<file path="config.mk">
export PLATFORM = ihp-sg13g2
export DESIGN_NAME = fir_coe_ctrl
export DESIGN_NICKNAME = d
export VERILOG_FILES = /design/src/rtl/fir_coe_ctrl.sv
export SDC_FILE = /design/constraint.sdc
export NUM_CORES = 1
export LEC_CHECK = 0
export BUFFER_PORTS_ARGS = -buffer_cell sg13g2_buf_4
export CAP_MARGIN = 0
export CORE_UTILIZATION = 50
export CTS_CLUSTER_DIAMETER = 120
export DETAILED_ROUTE_END_ITERATION = 8
export MAX_ROUTING_LAYER = Metal4
export PLACE_DENSITY = 0.79
export SYNTH_ARGS = -nofsm -noshare
export SYNTH_HDL_FRONTEND = slang
export SYNTH_SLANG_ARGS = --single-unit
</file>
<file path="constraint.sdc">
create_clock -name clk_i -period 4 [get_ports clk_i]
set_input_delay 0.2 -clock clk_i [delete_from_list [all_inputs] [get_ports clk_i]]
set_output_delay 0.2 -clock clk_i [all_outputs]
set_load 0.02 [all_outputs]
</file>
<file path="src/rtl/fir_coe_ctrl.sv">
`timescale 1ns/1ps
`default_nettype none
// ============================================================================
// Module : fir_coe_ctrl
// Brief  : Double-buffered FIR coefficient reload with swap-on-idle.
// Rev    : 1.0  initial release
// ============================================================================
module fir_coe_ctrl #(
    parameter int COE_WIDTH = 16,
    parameter int COE_NUM   = 29
) (
    input  logic                           clk_i,
    input  logic                           arstn_i,
    input  logic [COE_WIDTH-1:0]           s_coe_tdata,
    input  logic                           s_coe_tvalid,
    output logic                           s_coe_tready,
    input  logic                           s_coe_tlast,
    input  logic                           fir_busy_i,
    output logic                           fir_hold_o,
    output logic [COE_NUM*COE_WIDTH-1:0]   coe_o,
    output logic                           bank_sel_o,
    output logic                           swap_done_o,
    output logic                           load_err_o,
    input  logic                           err_clr_i
);

    localparam int c_CNT_W = (COE_NUM > 1) ? $clog2(COE_NUM) : 1;
    localparam logic [c_CNT_W-1:0] c_LAST = c_CNT_W'(COE_NUM - 1);

    typedef enum logic [1:0] {
        ST_IDLE      = 2'd0,
        ST_LOAD      = 2'd1,
        ST_WAIT_IDLE = 2'd2,
        ST_DRAIN     = 2'd3
    } state_t;

    state_t               r_state;
    logic [c_CNT_W-1:0]   r_cnt;
    logic                 r_tready;
    logic                 r_hold;
    logic                 r_bank_sel;
    logic                 r_swap_done;
    logic                 r_err;

    logic                 w_accept;
    logic                 w_wr_en;
    logic                 w_at_last;
    logic                 w_err_set;

    assign w_accept  = s_coe_tvalid & r_tready;
    assign w_at_last = (r_cnt == c_LAST);
    assign w_wr_en   = w_accept & ((r_state == ST_IDLE) | (r_state == ST_LOAD));

    // Framing error: tlast on the first beat, or tlast disagreeing with the final tap.
    assign w_err_set = w_accept & (((r_state == ST_IDLE) & s_coe_tlast) |
                                   ((r_state == ST_LOAD) & (s_coe_tlast != w_at_last)));

    always_ff @(posedge clk_i or negedge arstn_i) begin
        if (!arstn_i) begin
            r_state     <= ST_IDLE;
            r_cnt       <= '0;
            r_tready    <= 1'b0;
            r_hold      <= 1'b0;
            r_bank_sel  <= 1'b0;
            r_swap_done <= 1'b0;
        end else begin
            r_swap_done <= 1'b0;
            case (r_state)
                ST_IDLE: begin
                    r_tready <= 1'b1;
                    if (w_accept) begin
                        if (s_coe_tlast) begin
                            r_cnt <= '0;
                        end else begin
                            r_cnt   <= c_CNT_W'(1);
                            r_state <= ST_LOAD;
                        end
                    end
                end
                ST_LOAD: begin
                    if (w_accept) begin
                        if (w_at_last) begin
                            r_cnt <= '0;
                            if (s_coe_tlast) begin
                                r_state  <= ST_WAIT_IDLE;
                                r_tready <= 1'b0;
                                r_hold   <= 1'b1;
                            end else begin
                                r_state <= ST_DRAIN;
                            end
                        end else if (s_coe_tlast) begin
                            r_cnt   <= '0;
                            r_state <= ST_IDLE;
                        end else begin
                            r_cnt <= r_cnt + 1'b1;
                        end
                    end
                end
                ST_DRAIN: begin
                    if (w_accept && s_coe_tlast) begin
                        r_cnt   <= '0;
                        r_state <= ST_IDLE;
                    end
                end
                ST_WAIT_IDLE: begin
                    if (!fir_busy_i) begin
                        r_bank_sel  <= ~r_bank_sel;
                        r_swap_done <= 1'b1;
                        r_hold      <= 1'b0;
                        r_tready    <= 1'b1;
                        r_state     <= ST_IDLE;
                    end
                end
                default: begin
                    r_state <= ST_IDLE;
                    r_cnt   <= '0;
                end
            endcase
        end
    end

    // Set has priority over clear so an error in the clearing cycle is not lost.
    always_ff @(posedge clk_i or negedge arstn_i) begin
        if (!arstn_i) begin
            r_err <= 1'b0;
        end else begin
            r_err <= w_err_set | (r_err & ~err_clr_i);
        end
    end

    for (genvar i = 0; i < COE_NUM; i++) begin : g_tap
        localparam logic [c_CNT_W-1:0] c_IDX = c_CNT_W'(i);
        logic [COE_WIDTH-1:0] r_tap0;
        logic [COE_WIDTH-1:0] r_tap1;

        // Only the shadow bank (the one not selected) is ever written.
        always_ff @(posedge clk_i or negedge arstn_i) begin
            if (!arstn_i) begin
                r_tap0 <= '0;
                r_tap1 <= '0;
            end else if (w_wr_en && (r_cnt == c_IDX)) begin
                if (r_bank_sel) begin
                    r_tap0 <= s_coe_tdata;
                end else begin
                    r_tap1 <= s_coe_tdata;
                end
            end
        end

        assign coe_o[i*COE_WIDTH +: COE_WIDTH] = r_bank_sel ? r_tap1 : r_tap0;
    end

    assign s_coe_tready = r_tready;
    assign fir_hold_o   = r_hold;
    assign bank_sel_o   = r_bank_sel;
    assign swap_done_o  = r_swap_done;
    assign load_err_o   = r_err;

endmodule
`default_nettype wire

</file>
==> results of run 1 <==
[power groups by stage]
stage | logic [mW] | registers (mW) | clock network [mW]
final | 0.338 | 12.7 | 9.48
after global routing | 0.372 | 12.7 | 9.86
after CTS | 0.340 | 12.7 | 9.49
after detailed placement | 0.329 | 12.8 | 0
after global placement | 0.324 | 12.8 | 0
after floorplan | 0.0723 | 12.8 | 0
[timing repair]
item,CTS,global route
resized for setup,0,0
hold endpoints to repair,38,3
hold buffers,14,2
[worst register-to-register path, stage delays in order, from the launching register on]
cell and delay (ps):
dfrbpq_1 270, buf_1 230, nor2b_1 170, nand3_1 540, nor2_1 540, buf_2 250
buf_1 190, mux2_1 200
[stage by stage]
stage | utilization [%] | cells | cell area (µm²) | hold WS [ps]
after global routing | 60.19 | 3657 | 91670 | 2.081
after floorplan | - | 2785 | 76750 | 297.0
after detailed placement | 54.69 | 3459 | 83300 | 306.1
final | 60.19 | 3657 | 91670 | 74.14
after CTS | 60.17 | 3655 | 91640 | 4.059
after global placement | 54.69 | 3459 | 83300 | 300.4
[state kept, by name, indices dropped and copies added (netlist names)]
signal and count:
g_tap.r_tap0 464, g_tap.r_tap1 464, r_cnt 5, r_state 2, bank_sel_o 1, fir_hold_o 1, load_err_o 1, s_coe_tready 1
swap_done_o 1
[cell usage after synthesis (4+ instances only)]
cell	count	share of area (%)
buf_4	29	0.55
nand2b_1	6	0.071
nand3_1	7	0.083
o21ai_1	7	0.083
buf_1	154	1.5
nor3_2	5	0.11
nand2_1	16	0.15
nor2_1	54	0.51
buf_2	29	0.34
a21oi_1	4	0.047
nand4_1	5	0.071
inv_1	5	0.035
nor2b_1	5	0.059
dfrbpq_1	940	60
mux2_1	1392	33
buf_8	94	2.9
nand2_2	4	0.057
[layout by cell type, fill, tap and decap left out, types with 2 or more instances in the layout]
cell / n
nor2_1: 54
mux2_1: 1392
nand3_1: 7
and2_1: 3
nor2b_1: 5
nor2_2: 2
xnor2_1: 2
nor4_1: 3
buf_2: 7
nor4_2: 3
o21ai_1: 7
buf_1: 486
inv_1: 8
nand4_1: 5
dlygate4sd3_1: 16
buf_4: 490
nand2_1: 16
a22oi_1: 3
dfrbpq_1: 940
nand2_2: 4
nor3_1: 3
buf_16: 178
a21oi_1: 4
nand2b_1: 6
or2_1: 2
nor3_2: 5
or3_1: 2
[worst min-delay path by stage]
| stage | from | to | slack (ps) | cells after the start |
|---|---|---|---|---|
| after floorplan | arstn_i | bank_sel_o$_DFFE_PN0P_ | 300 | 0 |
| after global placement | fir_hold_o$_DFFE_PN0P_ | fir_hold_o$_DFFE_PN0P_ | 300 | 2 |
| after detailed placement | fir_hold_o$_DFFE_PN0P_ | fir_hold_o$_DFFE_PN0P_ | 310 | 2 |
| after CTS | s_coe_tdata[11] | g_tap[28].r_tap1[11]$_DFFE_PN0P_ | 4 | 2 |
| after global routing | s_coe_tdata[6] | g_tap[17].r_tap0[6]$_DFFE_PN0P_ | 2 | 2 |
| final | s_coe_tdata[6] | g_tap[17].r_tap0[6]$_DFFE_PN0P_ | 70 | 2 |
[kinds of logic after synthesis]
| kind of cell | Yosys count | share of synthesized area (%) |
|---|---|---|
| muxes | 1392 | 32.91 |
| DFF | 940 | 60.00 |
| buffers and inverters | 315 | 5.459 |
| and+or+nand+nor | 121 | 1.409 |
| AOI/OAI and AO/OA | 15 | 0.1890 |
| xor gates and xnor gates | 2 | 0.03782 |
[final cells by class]
cell class                      instances  share of cell area (%)
Clock buffer                          179                   8.833
Clock inverter                          3                 0.01781
Inverter                                6                 0.03760
Multi-Input combinational cell       1530                   28.92
Sequential cell                       940                   50.23
Timing Repair Buffer                  999                   11.96
[layer usage]
layer | vias up | share of wire, %
Metal3 | 241 | 45
Metal1 | 12320 | -
Metal4 | 0 | 1.3
Metal5 | - | 0
Metal2 | 11830 | 53
==> results.py, run 1 <==
metrics = {
    "power_and_ir_drop": {
        "p_int_mw": 19.28,
        "seqPwrFrac_pct": 56.4,
        "totalPowerFinal_mw": 22.54,
        "p_sw_share_pct": 14.47,
        "p_clk_share_pct": 42.1,
        "p_comb_share_pct": 1.5,
        "peakVddDrop_mv": 2.377,
        "leakagePower_nw": 4649,
        "pwr_density_cell_nw_per_um2": 245.9,
        "power_switching_mw": 3.262,
    },
    "global_route": {
        "grt_pass1_vias": 27280,
        "metal4_usage_pct": 0.1483,
        "grt_start_max_net_pins": 17,
        "antenna_found_initial": 1,
        "grt-ovfl-total": 0,
        "grt-busiest-layer": "Metal2",
        "grt_pass1_wl_um": 231300,
        "metal3_usage_pct": 18.17,
        "grt.total_usage_pct": 15.24,
        "grt.metal2_usage_pct": 26.69,
    },
    "route": {
        "drt-metal2-wl_um": 84760,
        "drc": 0,
        "drtIter0Drc": 1451,
        "metal3_wirelength_um": 72500,
        "wl_per_cell_um": 43.57,
        "drtAntennaViolNets": 0,
        "drt_pass1_iterations": 5,
        "dr_total_vias": 24390,
        "wl_metal4_um": 2086,
        "via_per_inst": 6.670,
        "drt-total-wl_um": 159400,
    },
    "critical_path": {
        "r2r_start": "bank_sel_o$_DFFE_PN0P_",
        "crit_arrival_ps": 2510,
        "crit_cells": 8,
        "slowest_delay_ps": 290,
        "setup.worst_path.start": "bank_sel_o$_DFFE_PN0P_",
        "ff2ff_setup_slack_ps": 1490,
        "crit_buf_inv": 7,
        "crit_fanout": 8,
        "path_cells": "buf_1 -> buf_1 -> buf_1 -> buf_1 -> buf_1 -> buf_1 -> mux2_1 -> buf_4",
        "cp.required_ps": 3800,
        "cp-end-kind": "primary output",
        "cp_slowest_cell": "buf_1",
        "crit_type": "register to primary output",
        "crit_family": "buffers and inverters",
        "critPathCapture": "coe_o[391]",
        "rr_endpoint": "g_tap[0].r_tap0[6]$_DFFE_PN0P_",
        "r2r.worst_path.cells": 7,
        "cp_common_cell": "buf_1",
        "start_kind": "register",
    },
    "floorplan": {
        "coreArea_um2": 152300,
        "rows": 103,
        "die_w_um": 426.8,
        "nWellTaps": 0,
        "start_util_pct": 50.39,
        "die_area_um2": 182200,
        "die_height_um": 426.8,
        "ioPinCount": 491,
    },
    "synthesis": {
        "syn_inst": 2785,
        "syn_area_um2": 76750,
        "synth_flop_cell": "dfrbpq_1",
        "synth_seq_cells": 940,
        "ys_seq_area_share_pct": 60.00,
        "syn-mean-instance-area_um2": 27.56,
        "ys_warn_count": 1,
        "synth_nets": 2807,
        "synthDistinctLibCells": 30,
    },
    "sta": {
        "finalMaxSlewViolations": 0,
        "clock.fmax_mhz": 368.7,
        "fin_setup_tns_ps": 0,
        "grt_setup_unrepaired": "no",
        "min_period_ps": 2712,
        "worstMarginPinSlew_ps": 634.8,
        "worst_slack_ps": 1288,
        "period_share_pct": 67.80,
        "drv_fanout": 1,
        "hold_violations": 0,
        "max-slew-margin-rel_pct": 74.68,
        "fin_skew_ps": 14.87,
        "setup_viol": 0,
    },
    "final_layout": {
        "antenna_cells": 0,
        "multi_input_area_um2": 26510,
        "area_growth_syn_to_layout_pct": 19.44,
        "drive_gt1_share_pct": 18.90,
        "layout.nets": 3667,
        "final-seq-area_um2": 46050,
        "fillCellCount": 6749,
    },
    "clocking": {
        "cts_tree": "built",
        "cts.sinks": 940,
        "cts_setup_buffers": 0,
        "cts_buffer_depth": 4,
        "cts.htree.levels": 5,
        "cts_buffers": 168,
        "cts.root.buffer_cell": "buf_16",
        "path_clk_slew_ps": 20,
        "clock_latency_ps": 400,
    },
    "status": {
        "violations": "fanout limit",
        "status": "finished, violations left",
    },
    "place": {
        "pre_cts_slack_ps": 1401,
        "hpwl_um": 122300,
        "port_buffers": 490,
        "place_congestion": 0.6989,
    },
    "hold_path": {
        "worstHoldPathType": "input pin to register",
    },
    "flow_run": {
        "timing.max_cap.violations": 0,
    },
}
No activity file was read; power rests on OpenSTA's default activity.
==> run 2: changes to the inputs <==
==> constraint.sdc (replaced) <==
create_clock -name clk_i -period 2.75 [get_ports clk_i]
set_input_delay 0.1375 -clock clk_i [delete_from_list [all_inputs] [get_ports clk_i]]
set_output_delay 0.1375 -clock clk_i [all_outputs]
set_load 0.02 [all_outputs]
==> run 2 against run 1 <==
Compared with the run above:
- the flow still finishes with violations (fanout limit)
- non-clock buffer count up 25
- clock skew down 0.76 ps
- via count up 1.9%
- sequential power up 46%
- global-route usage up 0.59 points
- utilization up 0.18 points
- sequential cell count unchanged
==> results.py, run 2 (synthesized netlist as in run 1, its figures left out) <==
metrics = {
    "critical_path": {
        "crit_family": "buffers and inverters",
        "crit_fanout": 8,
        "path_cells": "buf_1 -> buf_1 -> buf_1 -> buf_2 -> buf_1 -> buf_1 -> mux2_1 -> buf_4",
        "cp.required_ps": 2610,
        "r2r_start": "bank_sel_o$_DFFE_PN0P_",
        "crit_type": "register to primary output",
        "cp_slowest_cell": "dfrbpq_1",
        "start_kind": "register",
        "cp-end-kind": "primary output",
        "ff2ff_setup_slack_ps": 700,
        "rr_endpoint": "g_tap[1].r_tap0[14]$_DFFE_PN0P_",
        "r2r.worst_path.cells": 6,
        "crit_arrival_ps": 2400,
        "cp_common_cell": "buf_1",
        "crit_buf_inv": 7,
        "slowest_delay_ps": 320,
    },
    "sta": {
        "grt_setup_unrepaired": "no",
        "fin_skew_ps": 14.11,
        "max-slew-margin-rel_pct": 77.76,
        "min_period_ps": 2533,
        "drv_fanout": 1,
        "clock.fmax_mhz": 394.8,
        "period_share_pct": 92.11,
        "finalMaxSlewViolations": 0,
        "worstMarginPinSlew_ps": 557.7,
        "hold_violations": 0,
        "setup_viol": 0,
        "fin_setup_tns_ps": 0,
    },
    "global_route": {
        "grt.total_usage_pct": 15.83,
        "grt-ovfl-total": 0,
        "grt_pass1_vias": 27900,
        "grt_start_max_net_pins": 17,
        "antenna_found_initial": 2,
        "grt_pass1_wl_um": 239700,
    },
    "clocking": {
        "cts.htree.levels": 5,
        "clock_latency_ps": 400,
        "cts.root.buffer_cell": "buf_16",
        "cts_buffer_depth": 4,
        "cts_setup_buffers": 0,
        "cts.sinks": 940,
        "path_clk_slew_ps": 20,
        "cts_buffers": 167,
        "cts_tree": "built",
    },
    "route": {
        "drt_pass1_iterations": 5,
        "wl_per_cell_um": 44.69,
        "drtAntennaViolNets": 0,
        "drtIter0Drc": 1216,
        "dr_total_vias": 24850,
        "drt-total-wl_um": 164400,
        "drc": 0,
        "wl_metal4_um": 2129,
        "metal3_wirelength_um": 73590,
        "drt-metal2-wl_um": 88670,
        "via_per_inst": 6.757,
    },
    "power_and_ir_drop": {
        "peakVddDrop_mv": 5.879,
        "p_clk_share_pct": 41.9,
        "p_int_mw": 27.97,
        "p_comb_share_pct": 1.6,
        "totalPowerFinal_mw": 32.71,
        "p_sw_share_pct": 14.48,
        "leakagePower_nw": 4628,
        "power_switching_mw": 4.735,
        "pwr_density_cell_nw_per_um2": 355.8,
        "seqPwrFrac_pct": 56.6,
    },
    "final_layout": {
        "fillCellCount": 6785,
        "final_common_cell": "mux2_1",
        "drive_gt1_share_pct": 19.96,
        "layout.nets": 3691,
        "reg_top3": "g_tap.r_tap0 x464, g_tap.r_tap1 x464, r_cnt x5",
        "layout_common_cells": "mux2_1 (1392), dfrbpq_1 (940), buf_4 (495), buf_1 (466), buf_16 (177)",
        "area_growth_syn_to_layout_pct": 19.79,
        "antenna_cells": 0,
    },
    "floorplan": {
        "die_height_um": 426.8,
        "die_area_um2": 182200,
        "rows": 103,
        "ioPinCount": 491,
        "nWellTaps": 0,
        "start_util_pct": 50.39,
        "coreArea_um2": 152300,
        "die_w_um": 426.8,
    },
    "place": {
        "place_congestion": 0.6945,
        "port_buffers": 490,
        "hpwl_um": 124300,
    },
    "hold_path": {
        "worstHoldPathCells": 2,
        "min_to": "g_tap[21].r_tap0[10]$_DFFE_PN0P_",
        "holdCritStartpoint": "s_coe_tdata[10]",
        "worstHoldPathType": "input pin to register",
    },
    "status": {
        "violations": "fanout limit",
        "status": "finished, violations left",
    },
    "flow_run": {
        "timing.max_cap.violations": 0,
    },
}
run 2: power by group through the flow:
stage | clock [mW] | sequential, mW | combinational [mW]
after floorplan | 0 | 18.7 | 0.105
after global placement | 0 | 18.7 | 0.489
after detailed placement | 0 | 18.7 | 0.496
after CTS | 13.7 | 18.5 | 0.516
after global routing | 14.2 | 18.5 | 0.562
final | 13.7 | 18.5 | 0.509
run 2: cell type report:
cell class	count	area [µm²]	area share, %
Clock buffer	177	8029	8.732
Clock inverter	1	10.89	0.01184
Inverter	6	34.47	0.03750
Multi-Input combinational cell	1530	26510	28.84
Sequential cell	940	46050	50.09
Timing Repair Buffer	1024	11310	12.30
run 2: metrics by stage:
stage / std cells / util [%] / setup WS (ps) / instance area, µm² / hold WS (ps)
final: 3678 / 60.36 / 217.0 / 91940 / 50.38
after global routing: 3678 / 60.36 / 19.30 / 91940 / 6.796
after CTS: 3677 / 60.35 / 46.63 / 91920 / 8.816
after detailed placement: 3483 / 54.90 / 468.3 / 83610 / 305.2
after global placement: 3483 / 54.90 / 548.8 / 83610 / 297.2
after floorplan: 2785 / - / 1446 / 76750 / 234.5
run 2: worst max path at each step:
stage | from | to | slack, ps | depth (start not counted)
floorplan | s_coe_tready$_DFFE_PN0P_ | g_tap[17].r_tap1[10]$_DFFE_PN0P_ | 1450 | 9
global placement | bank_sel_o$_DFFE_PN0P_ | coe_o[61] | 550 | 8
detailed placement | bank_sel_o$_DFFE_PN0P_ | coe_o[49] | 470 | 8
CTS | bank_sel_o$_DFFE_PN0P_ | coe_o[58] | 50 | 8
global route | bank_sel_o$_DFFE_PN0P_ | coe_o[34] | 20 | 8
finish | bank_sel_o$_DFFE_PN0P_ | coe_o[34] | 220 | 8
run 2: repair_timing:
item / CTS / global route
resized for setup: 1 / 5
endpoints found under the setup margin: 4 / 24
hold endpoints to repair: 50 / 1
hold buffers: 16 / 1
run 2: metal layers:
metal	share of wire [%]	vias to the layer above	track usage, %
Metal5	0	-	-
Metal4	1.3	0	0.1232
Metal3	45	270	18.44
Metal2	54	12230	28.28
Metal1	-	12360	-
==> run 3: changes to the inputs <==
==> config.mk (replaced) <==
export PLATFORM = ihp-sg13g2
export DESIGN_NAME = fir_coe_ctrl
export DESIGN_NICKNAME = d
export VERILOG_FILES = /design/src/rtl/fir_coe_ctrl.sv
export SDC_FILE = /design/constraint.sdc
export NUM_CORES = 1
export LEC_CHECK = 0
export CAP_MARGIN = 0
export CORE_UTILIZATION = 50
export CTS_CLUSTER_DIAMETER = 120
export DETAILED_ROUTE_END_ITERATION = 8
export DONT_BUFFER_PORTS = 1
export MAX_ROUTING_LAYER = Metal4
export PLACE_DENSITY = 0.75
export SYNTH_ARGS = -nofsm -noshare
export SYNTH_HDL_FRONTEND = slang
export SYNTH_SLANG_ARGS = --single-unit
==> run 3 against run 2 <==
Compared with the run above:
- the run still ends with fanout limit unresolved
- die area unchanged
- sequential cell count unchanged
- routed wire length increased by 14%
- utilization decreased by 4.2 points
- power increased by 0.68%
- clock skew increased by 13 ps
- cell count decreased by 11%
- clock power about the same
- critical endpoint is now coe_o[107]
==> results.py, run 3 (synthesized netlist as in run 1, its figures left out) <==
metrics = {
    "status": {
        "status": "finished, violations left",
        "violations": "fanout limit",
    },
    "power_and_ir_drop": {
        "leakagePower_nw": 4901,
        "peakVddDrop_mv": 5.533,
        "pwr_density_cell_nw_per_um2": 385.0,
    },
    "global_route": {
        "grt_pass1_wl_um": 239900,
        "antenna_found_initial": 14,
        "grt_pass1_vias": 25370,
        "grt-ovfl-total": 0,
        "grt.total_usage_pct": 16.30,
        "grt_start_max_net_pins": 104,
    },
    "place": {
        "port_buffers": 0,
        "place_congestion": 0.6802,
        "hpwl_um": 110600,
        "place_inst": 2817,
        "pre_cts_slack_ps": 513.1,
    },
    "floorplan": {
        "die_area_um2": 182200,
        "ioPinCount": 491,
        "coreArea_um2": 152300,
        "start_util_pct": 50.39,
        "die_w_um": 426.8,
        "nWellTaps": 0,
        "die_height_um": 426.8,
        "rows": 103,
    },
    "route": {
        "drtIter0Drc": 1665,
        "drt_pass1_iterations": 5,
        "drt-total-wl_um": 187100,
        "via_per_inst": 7.573,
        "dr_total_vias": 24680,
        "wl_per_cell_um": 57.40,
        "drc": 0,
        "drtAntennaViolNets": 0,
    },
    "critical_path": {
        "crit_buf_inv": 7,
        "slowest_delay_ps": 270,
        "rr_endpoint": "g_tap[12].r_tap0[8]$_DFFE_PN0P_",
        "cp_common_cell": "buf_1",
        "path_cells": "buf_1 -> buf_1 -> buf_1 -> buf_1 -> buf_1 -> buf_2 -> buf_1 -> mux2_1",
        "cp-end-kind": "primary output",
        "crit_type": "register to primary output",
        "r2r_start": "s_coe_tready$_DFFE_PN0P_",
        "r2r.worst_path.cells": 6,
        "crit_fanout": 8,
        "cp_slowest_cell": "mux2_1",
        "ff2ff_setup_slack_ps": 530,
        "crit_family": "buffers and inverters",
        "start_kind": "register",
        "cp.required_ps": 2610,
        "crit_arrival_ps": 2420,
    },
    "sta": {
        "fin_setup_tns_ps": 0,
        "max-slew-margin-rel_pct": 75.23,
        "finalMaxSlewViolations": 0,
        "worstMarginPinSlew_ps": 621.1,
        "clock.fmax_mhz": 390.8,
        "grt_setup_unrepaired": "no",
        "fin_skew_ps": 26.70,
        "period_share_pct": 93.05,
        "hold_violations": 0,
        "min_period_ps": 2559,
        "worst_slack_ps": 191.1,
        "drv_fanout": 3,
        "setup_viol": 0,
    },
    "clocking": {
        "cts_tree": "built",
        "cts.htree.levels": 5,
        "path_clk_slew_ps": 20,
        "clock_latency_ps": 420,
        "cts.sinks": 940,
        "cts_buffers": 168,
        "cts_setup_buffers": 0,
        "cts_buffer_depth": 4,
        "cts.root.buffer_cell": "buf_16",
    },
    "final_layout": {
        "layout_common_cells": "mux2_1 (1392), dfrbpq_1 (940), buf_1 (489), buf_16 (178), nor2_1 (54)",
        "area_growth_syn_to_layout_pct": 11.46,
        "stdcell_count": 3259,
        "reg_top3": "g_tap.r_tap0 x464, g_tap.r_tap1 x464, r_cnt x5",
        "final_common_cell": "mux2_1",
        "layout.nets": 3236,
        "drive_gt1_share_pct": 6.977,
    },
    "hold_path": {
        "worstHoldPathCells": 4,
        "worstHoldPathType": "input pin to register",
        "min_to": "r_cnt[0]$_DFFE_PN0P_",
        "holdCritStartpoint": "s_coe_tvalid",
    },
    "flow_run": {
        "timing.max_cap.violations": 0,
    },
}
[run 3: cell count changes in the layout (fill, tap and decap cells not counted)]
cell,delta
buf_1,+23
buf_16,+1
buf_4,-494
antennanp,+34
dlygate4sd3_1,+32
inv_1,+1
inv_2,+1
buf_2,-17
[run 3: routing by layer]
metal / GRT usage, % / wire [µm] / up-vias
Metal1: - / - / 11510
Metal2: 28.83 / 96070 / 12640
Metal4: 0.3035 / 5923 / 0
Metal5: - / 0 / -
Metal3: 19.07 / 85070 / 539
[run 3: report_power, final]
group / switching, mW / total, mW / internal [mW]
logic: 0.493 / 0.601 / 0.107
registers: 0 / 18.5 / 18.5
clock network: 4.40 / 13.8 / 9.42
total: 4.90 / 32.9 / 28.0
[run 3: worst max path at each step]
stage / from / to / slack [ps] / cells past startpoint
6_report: bank_sel_o$_DFFE_PN0P_ / coe_o[107] / 190 / 8
3_5_place_dp: arstn_i / g_tap[13].r_tap0[9]$_DFFE_PN0P_ / 510 / 9
5_1_grt: bank_sel_o$_DFFE_PN0P_ / coe_o[34] / 10 / 7
3_3_place_gp: arstn_i / g_tap[13].r_tap0[13]$_DFFE_PN0P_ / 580 / 9
4_1_cts: bank_sel_o$_DFFE_PN0P_ / coe_o[109] / 30 / 8
2_1_floorplan: s_coe_tready$_DFFE_PN0P_ / g_tap[17].r_tap1[10]$_DFFE_PN0P_ / 1450 / 9
[run 3: worst register-to-register path: stages (launching register included)]
cell and delay (ps):
dfrbpq_1 180, buf_1 240, nand3b_1 350, or3_1 360, nor4_2 410, buf_1 330
mux2_1 230
[run 3: what timing repair did]
| action | CTS | global route |
|---|---|---|
| hold endpoints to repair | 866 | 0 |
| hold buffers | 49 | 0 |
| endpoints found under the setup margin | 0 | 24 |
| resized for setup | 0 | 3 |
[run 3: final cells by class]
cell class	count	area, µm²
inverters	6	34.47
clock buffers	178	8074
flip-flops and latches	940	46050
repair buffers	568	4670
multi-input cells	1530	26510
fillers	7065	66760
diodes	34	185.1
clock inverters	3	23.59
[run 3: stage by stage]
stage | hold WS, ps | util (%) | total power, mW | cell area (µm²)
global route | 70.47 | 56.10 | 33.48 | 85450
floorplan | 234.5 | - | 18.77 | 76750
global placement | 254.5 | 49.35 | 18.83 | 75170
CTS | 34.77 | 55.19 | 32.81 | 84070
detailed placement | 276.0 | 49.35 | 18.84 | 75170
finish | 99.59 | 56.17 | 32.93 | 85550
